**src/rtl/pipelined_adder.sv**
```systemverilog
// Carry-chained, valid/ready pipelined adder/subtractor: STAGES slices of WIDTH/STAGES bits,
// skewed operands in and deskewed partial sums out, so every result leaves as one word.
module pipelined_adder #(
    parameter int WIDTH  = 32,
    parameter int STAGES = 4
) (
    input  logic             clk,
    input  logic             rst,
    input  logic             in_valid,
    output logic             in_ready,
    input  logic [WIDTH-1:0] data_A,
    input  logic [WIDTH-1:0] data_B,
    input  logic             carry_in,
    input  logic             sub,
    output logic             out_valid,
    input  logic             out_ready,
    output logic [WIDTH-1:0] sum,
    output logic             carry_out,
    output logic             overflow
);
    localparam int SW = WIDTH / STAGES;

    logic [STAGES-1:0] r_valid;
    logic [STAGES-1:0] r_carry;
    logic [WIDTH-1:0]  r_a [STAGES];
    logic [WIDTH-1:0]  r_b [STAGES];
    logic [WIDTH-1:0]  r_s [STAGES];
    logic              r_ov;

    logic [STAGES-1:0] w_load;
    logic [STAGES-1:0] w_upv;
    logic [STAGES-1:0] w_en;
    logic [STAGES-1:0] w_cin;
    logic [STAGES-1:0] w_cout;
    logic [WIDTH-1:0]  w_a    [STAGES];
    logic [WIDTH-1:0]  w_b    [STAGES];
    logic [WIDTH-1:0]  w_snew [STAGES];
    logic [SW:0]       w_slice[STAGES];
    logic              w_ov;

    // A stage can take new data when it is empty or the stage after it can take its data;
    // resolved from the output end backwards so bubbles collapse in one cycle.
    always_comb begin
        w_load = '0;
        w_upv  = '0;
        w_load[STAGES-1] = !r_valid[STAGES-1] || out_ready;
        for (int unsigned i = 1; i < STAGES; i++) begin
            w_load[STAGES-1-i] = !r_valid[STAGES-1-i] || w_load[STAGES-i];
        end
        w_upv[0] = in_valid;
        for (int unsigned i = 1; i < STAGES; i++) begin
            w_upv[i] = r_valid[i-1];
        end
        w_en = w_load & w_upv;
    end

    always_comb begin
        w_ov = 1'b0;
        for (int unsigned i = 0; i < STAGES; i++) begin
            w_a[i]     = '0;
            w_b[i]     = '0;
            w_snew[i]  = '0;
            w_cin[i]   = 1'b0;
            w_slice[i] = '0;
            w_cout[i]  = 1'b0;
        end
        w_a[0]   = data_A;
        w_b[0]   = sub ? ~data_B : data_B;
        w_cin[0] = carry_in ^ sub;
        for (int unsigned i = 1; i < STAGES; i++) begin
            w_a[i]    = r_a[i-1];
            w_b[i]    = r_b[i-1];
            w_cin[i]  = r_carry[i-1];
            w_snew[i] = r_s[i-1];
        end
        for (int unsigned i = 0; i < STAGES; i++) begin
            w_slice[i] = {1'b0, w_a[i][i*SW +: SW]} + {1'b0, w_b[i][i*SW +: SW]}
                       + {{SW{1'b0}}, w_cin[i]};
            w_snew[i][i*SW +: SW] = w_slice[i][SW-1:0];
            w_cout[i] = w_slice[i][SW];
        end
        // Carry into the MSB recovered from the MSB sum bit and its operand bits.
        w_ov = w_a[STAGES-1][WIDTH-1] ^ w_b[STAGES-1][WIDTH-1]
             ^ w_slice[STAGES-1][SW-1] ^ w_slice[STAGES-1][SW];
    end

    always_ff @(posedge clk) begin
        if (rst) begin
            r_valid <= '0;
            r_carry <= '0;
            r_ov    <= 1'b0;
            for (int unsigned i = 0; i < STAGES; i++) begin
                r_a[i] <= '0;
                r_b[i] <= '0;
                r_s[i] <= '0;
            end
        end else begin
            for (int unsigned i = 0; i < STAGES; i++) begin
                if (w_load[i]) begin
                    r_valid[i] <= w_upv[i];
                end
                if (w_en[i]) begin
                    r_a[i]     <= w_a[i];
                    r_b[i]     <= w_b[i];
                    r_s[i]     <= w_snew[i];
                    r_carry[i] <= w_cout[i];
                end
            end
            if (w_en[STAGES-1]) begin
                r_ov <= w_ov;
            end
        end
    end

    assign in_ready  = w_load[0];
    assign out_valid = r_valid[STAGES-1];
    assign sum       = r_s[STAGES-1];
    assign carry_out = r_carry[STAGES-1];
    assign overflow  = r_ov;

endmodule

```
**config.mk**
```make
export PLATFORM = asap7
export DESIGN_NAME = pipelined_adder
export DESIGN_NICKNAME = d
export VERILOG_FILES = /design/src/rtl/pipelined_adder.sv
export SDC_FILE = /design/constraint.sdc
export NUM_CORES = 1
export LEC_CHECK = 0
export BUFFER_PORTS_ARGS = -buffer_cell BUFx2_ASAP7_75t_R
export CORE_UTILIZATION = 59
export CORNER = BC
export DETAILED_ROUTE_END_ITERATION = 16
export GPL_ROUTABILITY_DRIVEN = 1
export PLACE_DENSITY = 0.82
export SLEW_MARGIN = 15
export SYNTH_ARGS = -nofsm -noshare
export SYNTH_HDL_FRONTEND = slang
export SYNTH_SLANG_ARGS = --single-unit
```
**constraint.sdc**
```tcl
# times in ps, capacitances in fF
create_clock -name clk -period 380 [get_ports clk]
set_input_delay 19 -clock clk [delete_from_list [all_inputs] [get_ports clk]]
set_output_delay 19 -clock clk [all_outputs]
set_load 5 [all_outputs]
```
==> results of run 1 <==
-- synthesized netlist by cell type (all sizes together) (3+ instances only) --
library cell	n
OR2	9
OA211	6
AO221	6
OAI21	6
BUF	49
AOI211	3
OR3	15
AND3	10
INV	102
AND2	10
XNOR2	61
FA	10
NAND2	13
AOI21	3
AO32	4
NOR2	7
OA21	13
AO22	28
XOR2	14
MAJ	23
OR4	4
AO21	11
OAI22	147
DFFHQN	185
-- per-layer routing --
metal | GRT usage | up-vias
M1 | - | 3051
M2 | 0.2152 | 4292
M3 | 0.2250 | 387
M4 | 0.02565 | 81
M5 | 0.02898 | 0
M6 | 0 | 0
M7 | 0 | -
-- flip-flops by register name, summed over array words and instances, names as in the netlist --
signal	count
r_b	48
r_carry	4
r_a	48
overflow	1
r_s	80
r_valid	4
-- per-stage QoR --
step	power, mW	cell area (um^2)	hold slack [ps]	utilization	instances
final	1.673	141.9	0.2348	0.7172	1097
after global routing	1.708	141.9	0.1439	0.7172	1097
after CTS	1.669	141.1	0.3332	0.7132	1087
after detailed placement	1.019	125.7	33.32	0.6352	919
after global placement	1.014	125.7	33.14	0.6352	919
after floorplan	0.9858	117.7	20.72	-	747
-- critical path: stages, from the launching register on --
cell      delay [ps]
DFFHQNx1          41
INVx1             14
FAx1              26
MAJx2             28
MAJx2             20
INVx1              9
FAx1              21
MAJx2             26
MAJx2             22
MAJx2             21
MAJx2             20
OAI22x1           11
-- area by class of cell --
class                   count  area [um^2]
flip-flops and latches    185        53.95
clock buffers              24        4.811
inverters                 102        4.461
well taps                 104        3.033
clock inverters             7       0.6269
repair buffers            264        19.55
fillers                   839        55.96
multi-input cells         411        55.49
-- power groups by stage --
| stage | Sequential (mW) | Combinational, mW | Clock [mW] |
|---|---|---|---|
| 3_5_place_dp | 0.824 | 0.195 | 0 |
| 4_1_cts | 0.801 | 0.228 | 0.640 |
| 2_1_floorplan | 0.820 | 0.166 | 0 |
| 3_3_place_gp | 0.823 | 0.191 | 0 |
| 6_report | 0.800 | 0.234 | 0.639 |
| 5_1_grt | 0.801 | 0.243 | 0.664 |
-- kinds of logic after synthesis --
group                      Yosys count
buffers and inverters              151
xor gates and xnor gates            75
AOI/OAI and AO/OA                  231
DFF                                185
and+or+nand+nor                     72
adders and majority gates           33
-- what timing repair did --
item	CTS	global route
setup buffers	0	0
hold buffers	137	9
endpoints found under the hold margin	53	8
-- path summary, 6_finish.rpt --
check,from,endpoint,slack [ps],cells after the start
setup reg to reg,r_b[0][48],r_carry[2],104,11
hold reg to reg,r_s[0][2],r_s[1][2],31,1
hold / removal,data_B[29],r_b[0][29],0.2,5
setup / recovery,r_b[0][48],r_carry[2],104,11
==> summary.md, run 1 <==
| Metric | Value |
|---|---|
| Synth warn | `1` |
| Top sig layer | `M5` |
| CTS tree | `done` |
| Pre-antenna DRT Iters | `4` |
| Post-synthesis area per instance | `approximately 0.16 um^2` |
| Routed vias/inst | `7.120` |
| RSZ-0062 raised after global routing | `false` |
| GR Overflow Total | `0` |
| Die Area | `259.9 um^2` |
| Clock insertion delay at the later pin of the skew report | `~65 ps` |
| Number of setup violations in the final report | `0` |
| Reg clk slew, reported paths | `between 10 and 15 ps` |
| Compound-Gate Fraction of Synth Area | `0.2698` |
| Adder-Cell Fraction of Synth Area | `0.04300` |
| Antenna cells | `0` |
| Layout area overhead | `20.62%` |
| Total CTS buffers | `17` |
| Simple-Gate Fraction of Synth Area | `0.05638` |
| Crit path DAT | `323 ps` |
| Wire length per cell | `between 1.5 and 2 um` |
| Vias | `between 7000 and 8000` |
| Main combinational cell family by area after synthesis | `compound AO/OA/AOI/OAI gates` |
| H-Tree Depth | `4` |
| Startpoint Class | `register` |
| M4 wire len | `165 um` |
| Most frequent cells in the layout | `BUFx2 (252), DFFHQNx1 (185), OAI22x1 (147)` |
| Critical path type | `reg2reg` |
| Worst hold path type | `in2reg` |
| Pwr/cell area | `approximately 12000 nW/um^2` |
| Max Freq | `around 3.6 GHz` |
| Status | `finished clean` |
| Worst-margin pin slew | `roughly 150 ps` |
| Number of DRC markers in iteration 0 | `about 200` |
| M2 Wirelength | `between 700 and 800 um` |
| Setup TNS | `0 ps` |
| Net Sw Power | `between 400 and 500 uW` |
| Yosys cell types | `35` |
| Post-route minimum period | `between 200 and 300 ps` |
| Die span in y | `16.12 um` |
| Core area | `slightly below 200 um^2` |
| FF+latch count, synth | `around 190` |
| Worst slew margin | `0.5356` |
| Switching Fraction | `0.2470` |
| MaxCap Viol Count | `0` |
| Async S/R FF share, synth | `0` |
| Share of the synthesized area in the top cell type | `0.4585` |
| DP HPWL | `~1.5 mm` |
| Sequential Power Share | `0.478` |
| Leakage | `83.42 nW` |
| Final Skew | `between 5 and 6 ps` |
| CP Data Required Time | `around 430 ps` |
| Seq/Total Area, Yosys | `0.4585` |
| Clock Sinks | `about 190` |
| M3 WL | `approximately 1.1 mm` |
| Layout cell share with drive strength beyond 1 | `0.4421` |
| Period utilisation layout | `0.7253` |
| Final Max Slew Viols | `0` |
| Hold Violations, Final | `0` |
| GRT Overall Usage | `0.1024` |
| Routability cong. | `0.5470` |
| Row cnt | `52` |
| Routed Antenna Nets | `0` |
| Largest net degree at the start of global routing | `44` |
| Commonest non-fill, non-tap cell in the layout | `BUFx2` |
| Post-route worst setup slack | `104.4 ps` |
| CP Max Fanout | `2` |
| WL final | `between 2 and 2.5 mm` |
| Worst setup EP type | `register` |
| DRC Markers | `0` |
| Top_reg_cell synth | `DFFHQNx1` |
| DP Worst Slack | `74.69 ps` |
| Die X | `approximately 16 um` |
| Net count, final | `about 1100` |
| Io pins | `between 100 and 150` |
| Gate Count Post-Synth | `around 750` |
| Top cells by area, synth | `DFFHQNx1 (46%), OAI22x1 (18%), XNOR2x2 (8.3%), INVx1 (3.8%), AO22x1 (3.1%)` |
| Area leader, netlist | `DFFHQNx1` |
| Initial Utilization | `0.5946` |
| Worst vdd ir | `~4.8 mV` |
| Synth Net Count | `827` |
| Mapped cell area | `approximately 120 um^2` |
| XOR/XNOR Fraction of Synth Area | `0.1022` |
| PostCTS Resize Cnt | `0` |
| Clock power share | `0.382` |
| First-pass GRT wire length | `between 3 and 4 mm` |
| Vias in the first global route | `between 7000 and 8000` |
| Clock root cell | `BUFx4` |
| P_int | `about 1.3 mW` |
| Comb pwr share | `0.140` |
| IO Port Bufs | `roughly 110` |
| Deepest clock path buffer count | `2` |
Note: power is estimated with default switching activity, not from simulation.
==> run 2, diff against run 1 <==
--- a/config.mk
+++ b/config.mk
@@ -6,11 +6,11 @@
 export NUM_CORES = 1
 export LEC_CHECK = 0
 export BUFFER_PORTS_ARGS = -buffer_cell BUFx2_ASAP7_75t_R
-export CORE_UTILIZATION = 59
+export CORE_UTILIZATION = 53
 export CORNER = BC
 export DETAILED_ROUTE_END_ITERATION = 16
 export GPL_ROUTABILITY_DRIVEN = 1
-export PLACE_DENSITY = 0.82
+export PLACE_DENSITY = 0.78
 export SLEW_MARGIN = 15
 export SYNTH_ARGS = -nofsm -noshare
 export SYNTH_HDL_FRONTEND = slang
==> constraint.sdc (replaced) <==
# times in ps, capacitances in fF
create_clock -name clk -period 220 [get_ports clk]
set_input_delay 11 -clock clk [delete_from_list [all_inputs] [get_ports clk]]
set_output_delay 11 -clock clk [all_outputs]
set_load 5 [all_outputs]
==> run 2 against run 1 <==
Effect of this change:
- the flow now finishes with violations (setup timing)
- worst hold slack improved by 1.4 ps
- setup slack worse by 140 ps
- combinational power increased by 93%
- fmax up 9.2%
- die area grew 9.9%
- via count increased by 3.6%
- register-to-register slack got worse by 140 ps
- core utilization down 1.9 points
- cell count up 9.2%
- total power up 83%
- largest power group unchanged
==> summary.md, run 2 (synthesis results as in run 1) <==
| Metric | Value |
|---|---|
| Pre-antenna DRT Iters | `3` |
| Die X | `16.90 um` |
| Period utilisation layout | `1.147` |
| Crit path max-delay cell type | `DFFHQNx1` |
| RSZ-0062 raised after global routing | `true` |
| Die span in y | `around 17 um` |
| Die Area | `285.6 um^2` |
| IO Port Bufs | `105` |
| Largest registers | `r_s (80), r_a (48), r_b (48)` |
| Crit path DAT | `between 300 and 400 ps` |
| Total CTS buffers | `17` |
| Failing checks | `setup timing` |
| Worst slew margin | `0.6269` |
| Max stage delay on crit path | `between 40 and 50 ps` |
| CP Data Required Time | `between 200 and 300 ps` |
| DP HPWL | `1.565 mm` |
| Initial Utilization | `0.5434` |
| CP Max Fanout | `2` |
| Routed vias/inst | `between 6 and 7` |
| Row cnt | `54` |
| Final Max Slew Viols | `0` |
| First-pass GRT wire length | `about 3.7 mm` |
| Routed Antenna Nets | `0` |
| Final core occ | `0.6979` |
| Critical path type | `reg2reg` |
| Cell mode on critical path | `MAJx2` |
| Net count, final | `1157` |
| Io pins | `between 100 and 150` |
| DRC Markers | `0` |
| M4 wire len | `~180 um` |
| Clock root cell | `BUFx4` |
| Status | `finished, violations left` |
| Worst-margin pin slew | `~120 ps` |
| Final Skew | `4.408 ps` |
| Leakage | `between 90 and 100 nW` |
| Number of DRC markers in iteration 0 | `147` |
| Worst hold path type | `in2reg` |
| Critical path buffer and inverter count | `2` |
| Max Freq | `about 4.0 GHz` |
| M3 WL | `roughly 1.2 mm` |
| Worst setup EP type | `register` |
| Wire length per cell | `~1.9 um` |
| M2 Wirelength | `between 700 and 800 um` |
| Layout cell share with drive strength beyond 1 | `0.4982` |
| Largest net degree at the start of global routing | `43` |
| H-Tree Depth | `4` |
| GR Overflow Total | `0` |
| Deepest clock path buffer count | `2` |
| Non-Filler Instances | `between 1000 and 1500` |
| Vias in the first global route | `slightly above 8000` |
| DP Worst Slack | `-29.97 ps` |
| Placed inst area | `between 100 and 150 um^2` |
| GRT Overall Usage | `0.09916` |
| Most frequent cells in the layout | `BUFx2 (294), DFFHQNx1 (185), OAI22x1 (147)` |
| Startpoint Class | `register` |
| CTS tree | `done` |
| Max reg flops | `80` |
| Clock insertion delay at the later pin of the skew report | `64 ps` |
| Critical path cell sequence | `INVx2, FAx1, MAJx2, MAJx2, INVx2, FAx1, MAJx2, MAJx2, MAJx2, MAJx2, OAI22x1` |
| Post-route worst setup slack | `-32.31 ps` |
| Cells after DPL | `~970` |
| Post-route minimum period | `252.3 ps` |
| Vias | `around 8100` |
| Routability cong. | `approximately 0.56` |
| MaxCap Viol Count | `0` |
| Layout area overhead | `28.43%` |
| Core area | `approximately 220 um^2` |
| Worst vdd ir | `9.002 mV` |
| Antenna cells | `0` |
| WL final | `~2.3 mm` |
| Reg clk slew, reported paths | `approximately 15 ps` |
| Clock Sinks | `between 150 and 200` |
| Post-Layout Inst Area | `around 150 um^2` |
| Number of setup violations in the final report | `7` |
| Cell family with most CP delay | `adder cells` |
| Pwr/cell area | `20250 nW/um^2` |
| Hold Violations, Final | `0` |
| Commonest non-fill, non-tap cell in the layout | `BUFx2` |
| Total power | `between 3 and 4 mW` |
| Largest Register | `r_s` |
run 2: worst min-delay path, cell delays in order:
cell	delay, ps
BUFx2	15
AO221x1	19
AO32x1	17
AO21x2	14
run 2: final cells by class:
type	instances	area [um^2]
inverters	102	4.549
multi-input cells	411	55.51
fillers	924	65.41
well taps	108	3.149
flip-flops and latches	185	53.95
clock buffers	25	5.497
repair buffers	360	27.53
clock inverters	7	0.9331
run 2: worst paths after layout:
path / from / endpoint / slack, ps / cells after the start
hold / removal: data_B[6] / r_carry[0] / 2 / 4
setup reg to reg: r_carry[1] / r_carry[2] / -32 / 11
hold reg to reg: r_a[0][25] / r_a[0][57] / 33 / 1
setup / recovery: r_carry[1] / r_carry[2] / -32 / 11
run 2: repair_timing:
action	in CTS	in global routing
pin swaps	7	5
resized for setup	2	3
hold endpoints to repair	64	0
setup buffers	8	3
setup endpoints to repair	6	21
hold buffers	189	0
run 2: layer usage:
metal	global-route usage	share of wire	vias up
M1	-	-	3244
M2	0.2019	0.35	4418
M3	0.2247	0.54	354
M4	0.02498	0.078	74
M5	0.02658	0.028	0
M6	0	0	0
M7	0	0	-
run 2: through the flow:
step	hold WS [ps]	TNS, ps
floorplan	12.72	-337.3
global placement	25.19	-109.1
detailed placement	25.38	-139.3
CTS	0.5252	-132.5
global route	0.1461	-185.2
finish	1.624	-132.9
run 2: where the power goes:
group	internal (mW)	total, mW	switching (mW)
Combinational	0.249	0.452	0.203
Clock	0.728	1.23	0.502
Sequential	1.33	1.38	0.0463
Total	2.31	3.06	0.751
==> run 3, diff against run 2 <==
--- a/config.mk
+++ b/config.mk
@@ -11,6 +11,7 @@
 export DETAILED_ROUTE_END_ITERATION = 16
 export GPL_ROUTABILITY_DRIVEN = 1
 export PLACE_DENSITY = 0.78
+export SETUP_SLACK_MARGIN = 5.0
 export SLEW_MARGIN = 15
 export SYNTH_ARGS = -nofsm -noshare
 export SYNTH_HDL_FRONTEND = slang
==> run 3 against run 2 <==
Effect of this change:
- the run still ends with setup timing unresolved
- wire length up 0.18%
- critical endpoint unchanged
- sequential power about the same
- highest routed layer unchanged
- first-iteration DRC count up 6.1%
- critical path type unchanged
- register-to-register slack about the same
- design area up 0.13%
==> summary.md, run 3 (synthesis results as in run 1) <==
| Metric | Value |
|---|---|
| Layout cell share with drive strength beyond 1 | `0.4995` |
| Worst slew margin | `0.6253` |
| Period utilisation layout | `1.151` |
| Vias | `between 8000 and 9000` |
| Hold EP | `r_carry[0]` |
| Crit path DAT | `approximately 300 ps` |
| R2R Path Start | `r_carry[1]` |
| Max reg flops | `80` |
| Comb pwr share | `0.148` |
| Die X | `approximately 17 um` |
| Clock Sinks | `185` |
| DP Worst Slack | `-29.97 ps` |
| RSZ-0062 raised after global routing | `true` |
| Number of DRC markers in iteration 0 | `between 150 and 200` |
| DRC Markers | `0` |
| Io pins | `roughly 110` |
| Routed vias/inst | `6.732` |
| Initial Utilization | `0.5434` |
| Switching Fraction | `0.2451` |
| Status | `finished, violations left` |
| Wire length per cell | `~1.9 um` |
| Vias in the first global route | `around 8100` |
| Critical path cell sequence | `INVx2, FAx1, MAJx2, MAJx2, INVx2, FAx1, MAJx2, MAJx2, MAJx2, MAJx2, OAI22x1` |
| Number of setup violations in the final report | `7` |
| CP Launch Point | `r_carry[1]` |
| Post-route minimum period | `approximately 250 ps` |
| Die Area | `about 290 um^2` |
| Final Max Slew Viols | `0` |
| Largest registers | `r_s (80), r_a (48), r_b (48)` |
| Worst setup EP type | `register` |
| Die span in y | `16.90 um` |
| Critical path buffer and inverter count | `2` |
| Leakage | `93.47 nW` |
| Worst vdd ir | `between 9 and 10 mV` |
| CTS tree | `done` |
| Clock root cell | `BUFx4` |
| H-Tree Depth | `4` |
| Failing checks | `setup timing` |
| Antenna cells | `0` |
| Cells after DPL | `968` |
| Largest net degree at the start of global routing | `between 40 and 50` |
| Row cnt | `54` |
| Net Sw Power | `750.4 uW` |
| GRT Overall Usage | `0.09927` |
| CP Data Required Time | `approximately 270 ps` |
| P_int | `about 2.3 mW` |
| Most frequent cells in the layout | `BUFx2 (295), DFFHQNx1 (185), OAI22x1 (147)` |
| Cell family with most CP delay | `adder cells` |
| Critical path type | `reg2reg` |
| Hold path depth | `4` |
| Total CTS buffers | `17` |
| Routability cong. | `around 0.56` |
| IO Port Bufs | `approximately 110` |
| First-pass GRT wire length | `about 3.7 mm` |
| Crit path max-delay cell type | `DFFHQNx1` |
| DP HPWL | `approximately 1.6 mm` |
| R2R depth | `11` |
| Commonest non-fill, non-tap cell in the layout | `BUFx2` |
| Non-Filler Instances | `1199` |
| Worst hold start | `data_B[6]` |
| MaxCap Viol Count | `0` |
| Startpoint Class | `register` |
| Worst-margin pin slew | `approximately 120 ps` |
| Post-route worst setup slack | `-33.31 ps` |
| WL final | `roughly 2.3 mm` |
| Routed Antenna Nets | `0` |
| Deepest clock path buffer count | `2` |
| Core area | `approximately 220 um^2` |
| GR Overflow Total | `0` |
| Largest Register | `r_s` |
| Pwr/cell area | `20230 nW/um^2` |
| CP Max Fanout | `2` |
| Sequential Power Share | `0.451` |
| Worst hold path type | `in2reg` |
| Max Freq | `3.948 GHz` |
| Hold Violations, Final | `0` |
| Layout area overhead | `28.59%` |
| Clock insertion delay at the later pin of the skew report | `between 60 and 70 ps` |
| Reg-to-reg slack, setup | `-33 ps` |
| Final core occ | `0.6988` |
| Clock power share | `0.401` |
| Reg2reg end | `r_carry[2]` |
| Cell mode on critical path | `MAJx2` |
| Max stage delay on crit path | `about 41 ps` |
| Net count, final | `about 1200` |
| Reg clk slew, reported paths | `between 10 and 15 ps` |
| Final Skew | `4.313 ps` |
| Total power | `3.061 mW` |
| Pre-antenna DRT Iters | `3` |
[run 3: cell count changes in the layout (fill, tap and decap cells not counted)]
cell and delta:
AND3x2 -1, AND3x4 +1, OR3x1 -1, OR3x2 +1, BUFx2 +1
[run 3: timing repair]
action | 4_1_cts | 5_1_grt
endpoints found under the hold margin | 64 | 2
pin swaps | 8 | 11
gates resized for setup | 3 | 5
setup buffers | 8 | 3
endpoints found under the setup margin | 9 | 30
hold buffers | 189 | 2
[run 3: layout make-up]
type,instances,area (um^2)
clock buffer,25,5.497
clock inverter,7,0.9331
fill,922,65.22
inverter,102,4.549
multi-input combinational,411,55.62
sequential,185,53.95
tap,108,3.149
timing repair buffer,361,27.60
[run 3: power by group through the flow]
stage	Sequential [mW]	Clock, mW	Combinational [mW]
after global placement	1.42	0	0.354
after global routing	1.38	1.27	0.471
after detailed placement	1.42	0	0.360
final	1.38	1.23	0.453
after floorplan	1.42	0	0.292
after CTS	1.38	1.23	0.448
[run 3: layer usage]
layer / global-route usage / wire length, um / up-vias
M4: 0.02498 / 175 / 69
M5: 0.02758 / 67 / 0
M7: 0 / 0 / -
M3: 0.2237 / 1225 / 354
M1: - / - / 3246
M6: 0 / 0 / 0
M2: 0.2027 / 788 / 4403
[run 3: per-stage QoR]
stage | cell area (um^2) | hold slack (ps) | setup TNS (ps)
final | 151.3 | 1.906 | -134.3
after global routing | 151.3 | 0.2813 | -187.4
after CTS | 150.9 | 0.5252 | -132.3
after detailed placement | 130.0 | 25.38 | -139.3
after global placement | 130.0 | 25.19 | -109.1
after floorplan | 118.4 | 12.72 | -337.3
[run 3: worst max path at each step]
stage	end	slack, ps	cells after the start
CTS	r_carry[2]	-30	11
finish	r_carry[2]	-33	11
detailed placement	r_carry[2]	-30	11
floorplan	r_s[0][6]	-68	13
global route	r_carry[2]	-38	11
global placement	r_carry[2]	-28	11
[run 3: worst min-delay path, stage by stage]
cell and delay, ps:
BUFx2 15, AO221x1 19, AO32x1 17, AO21x2 14
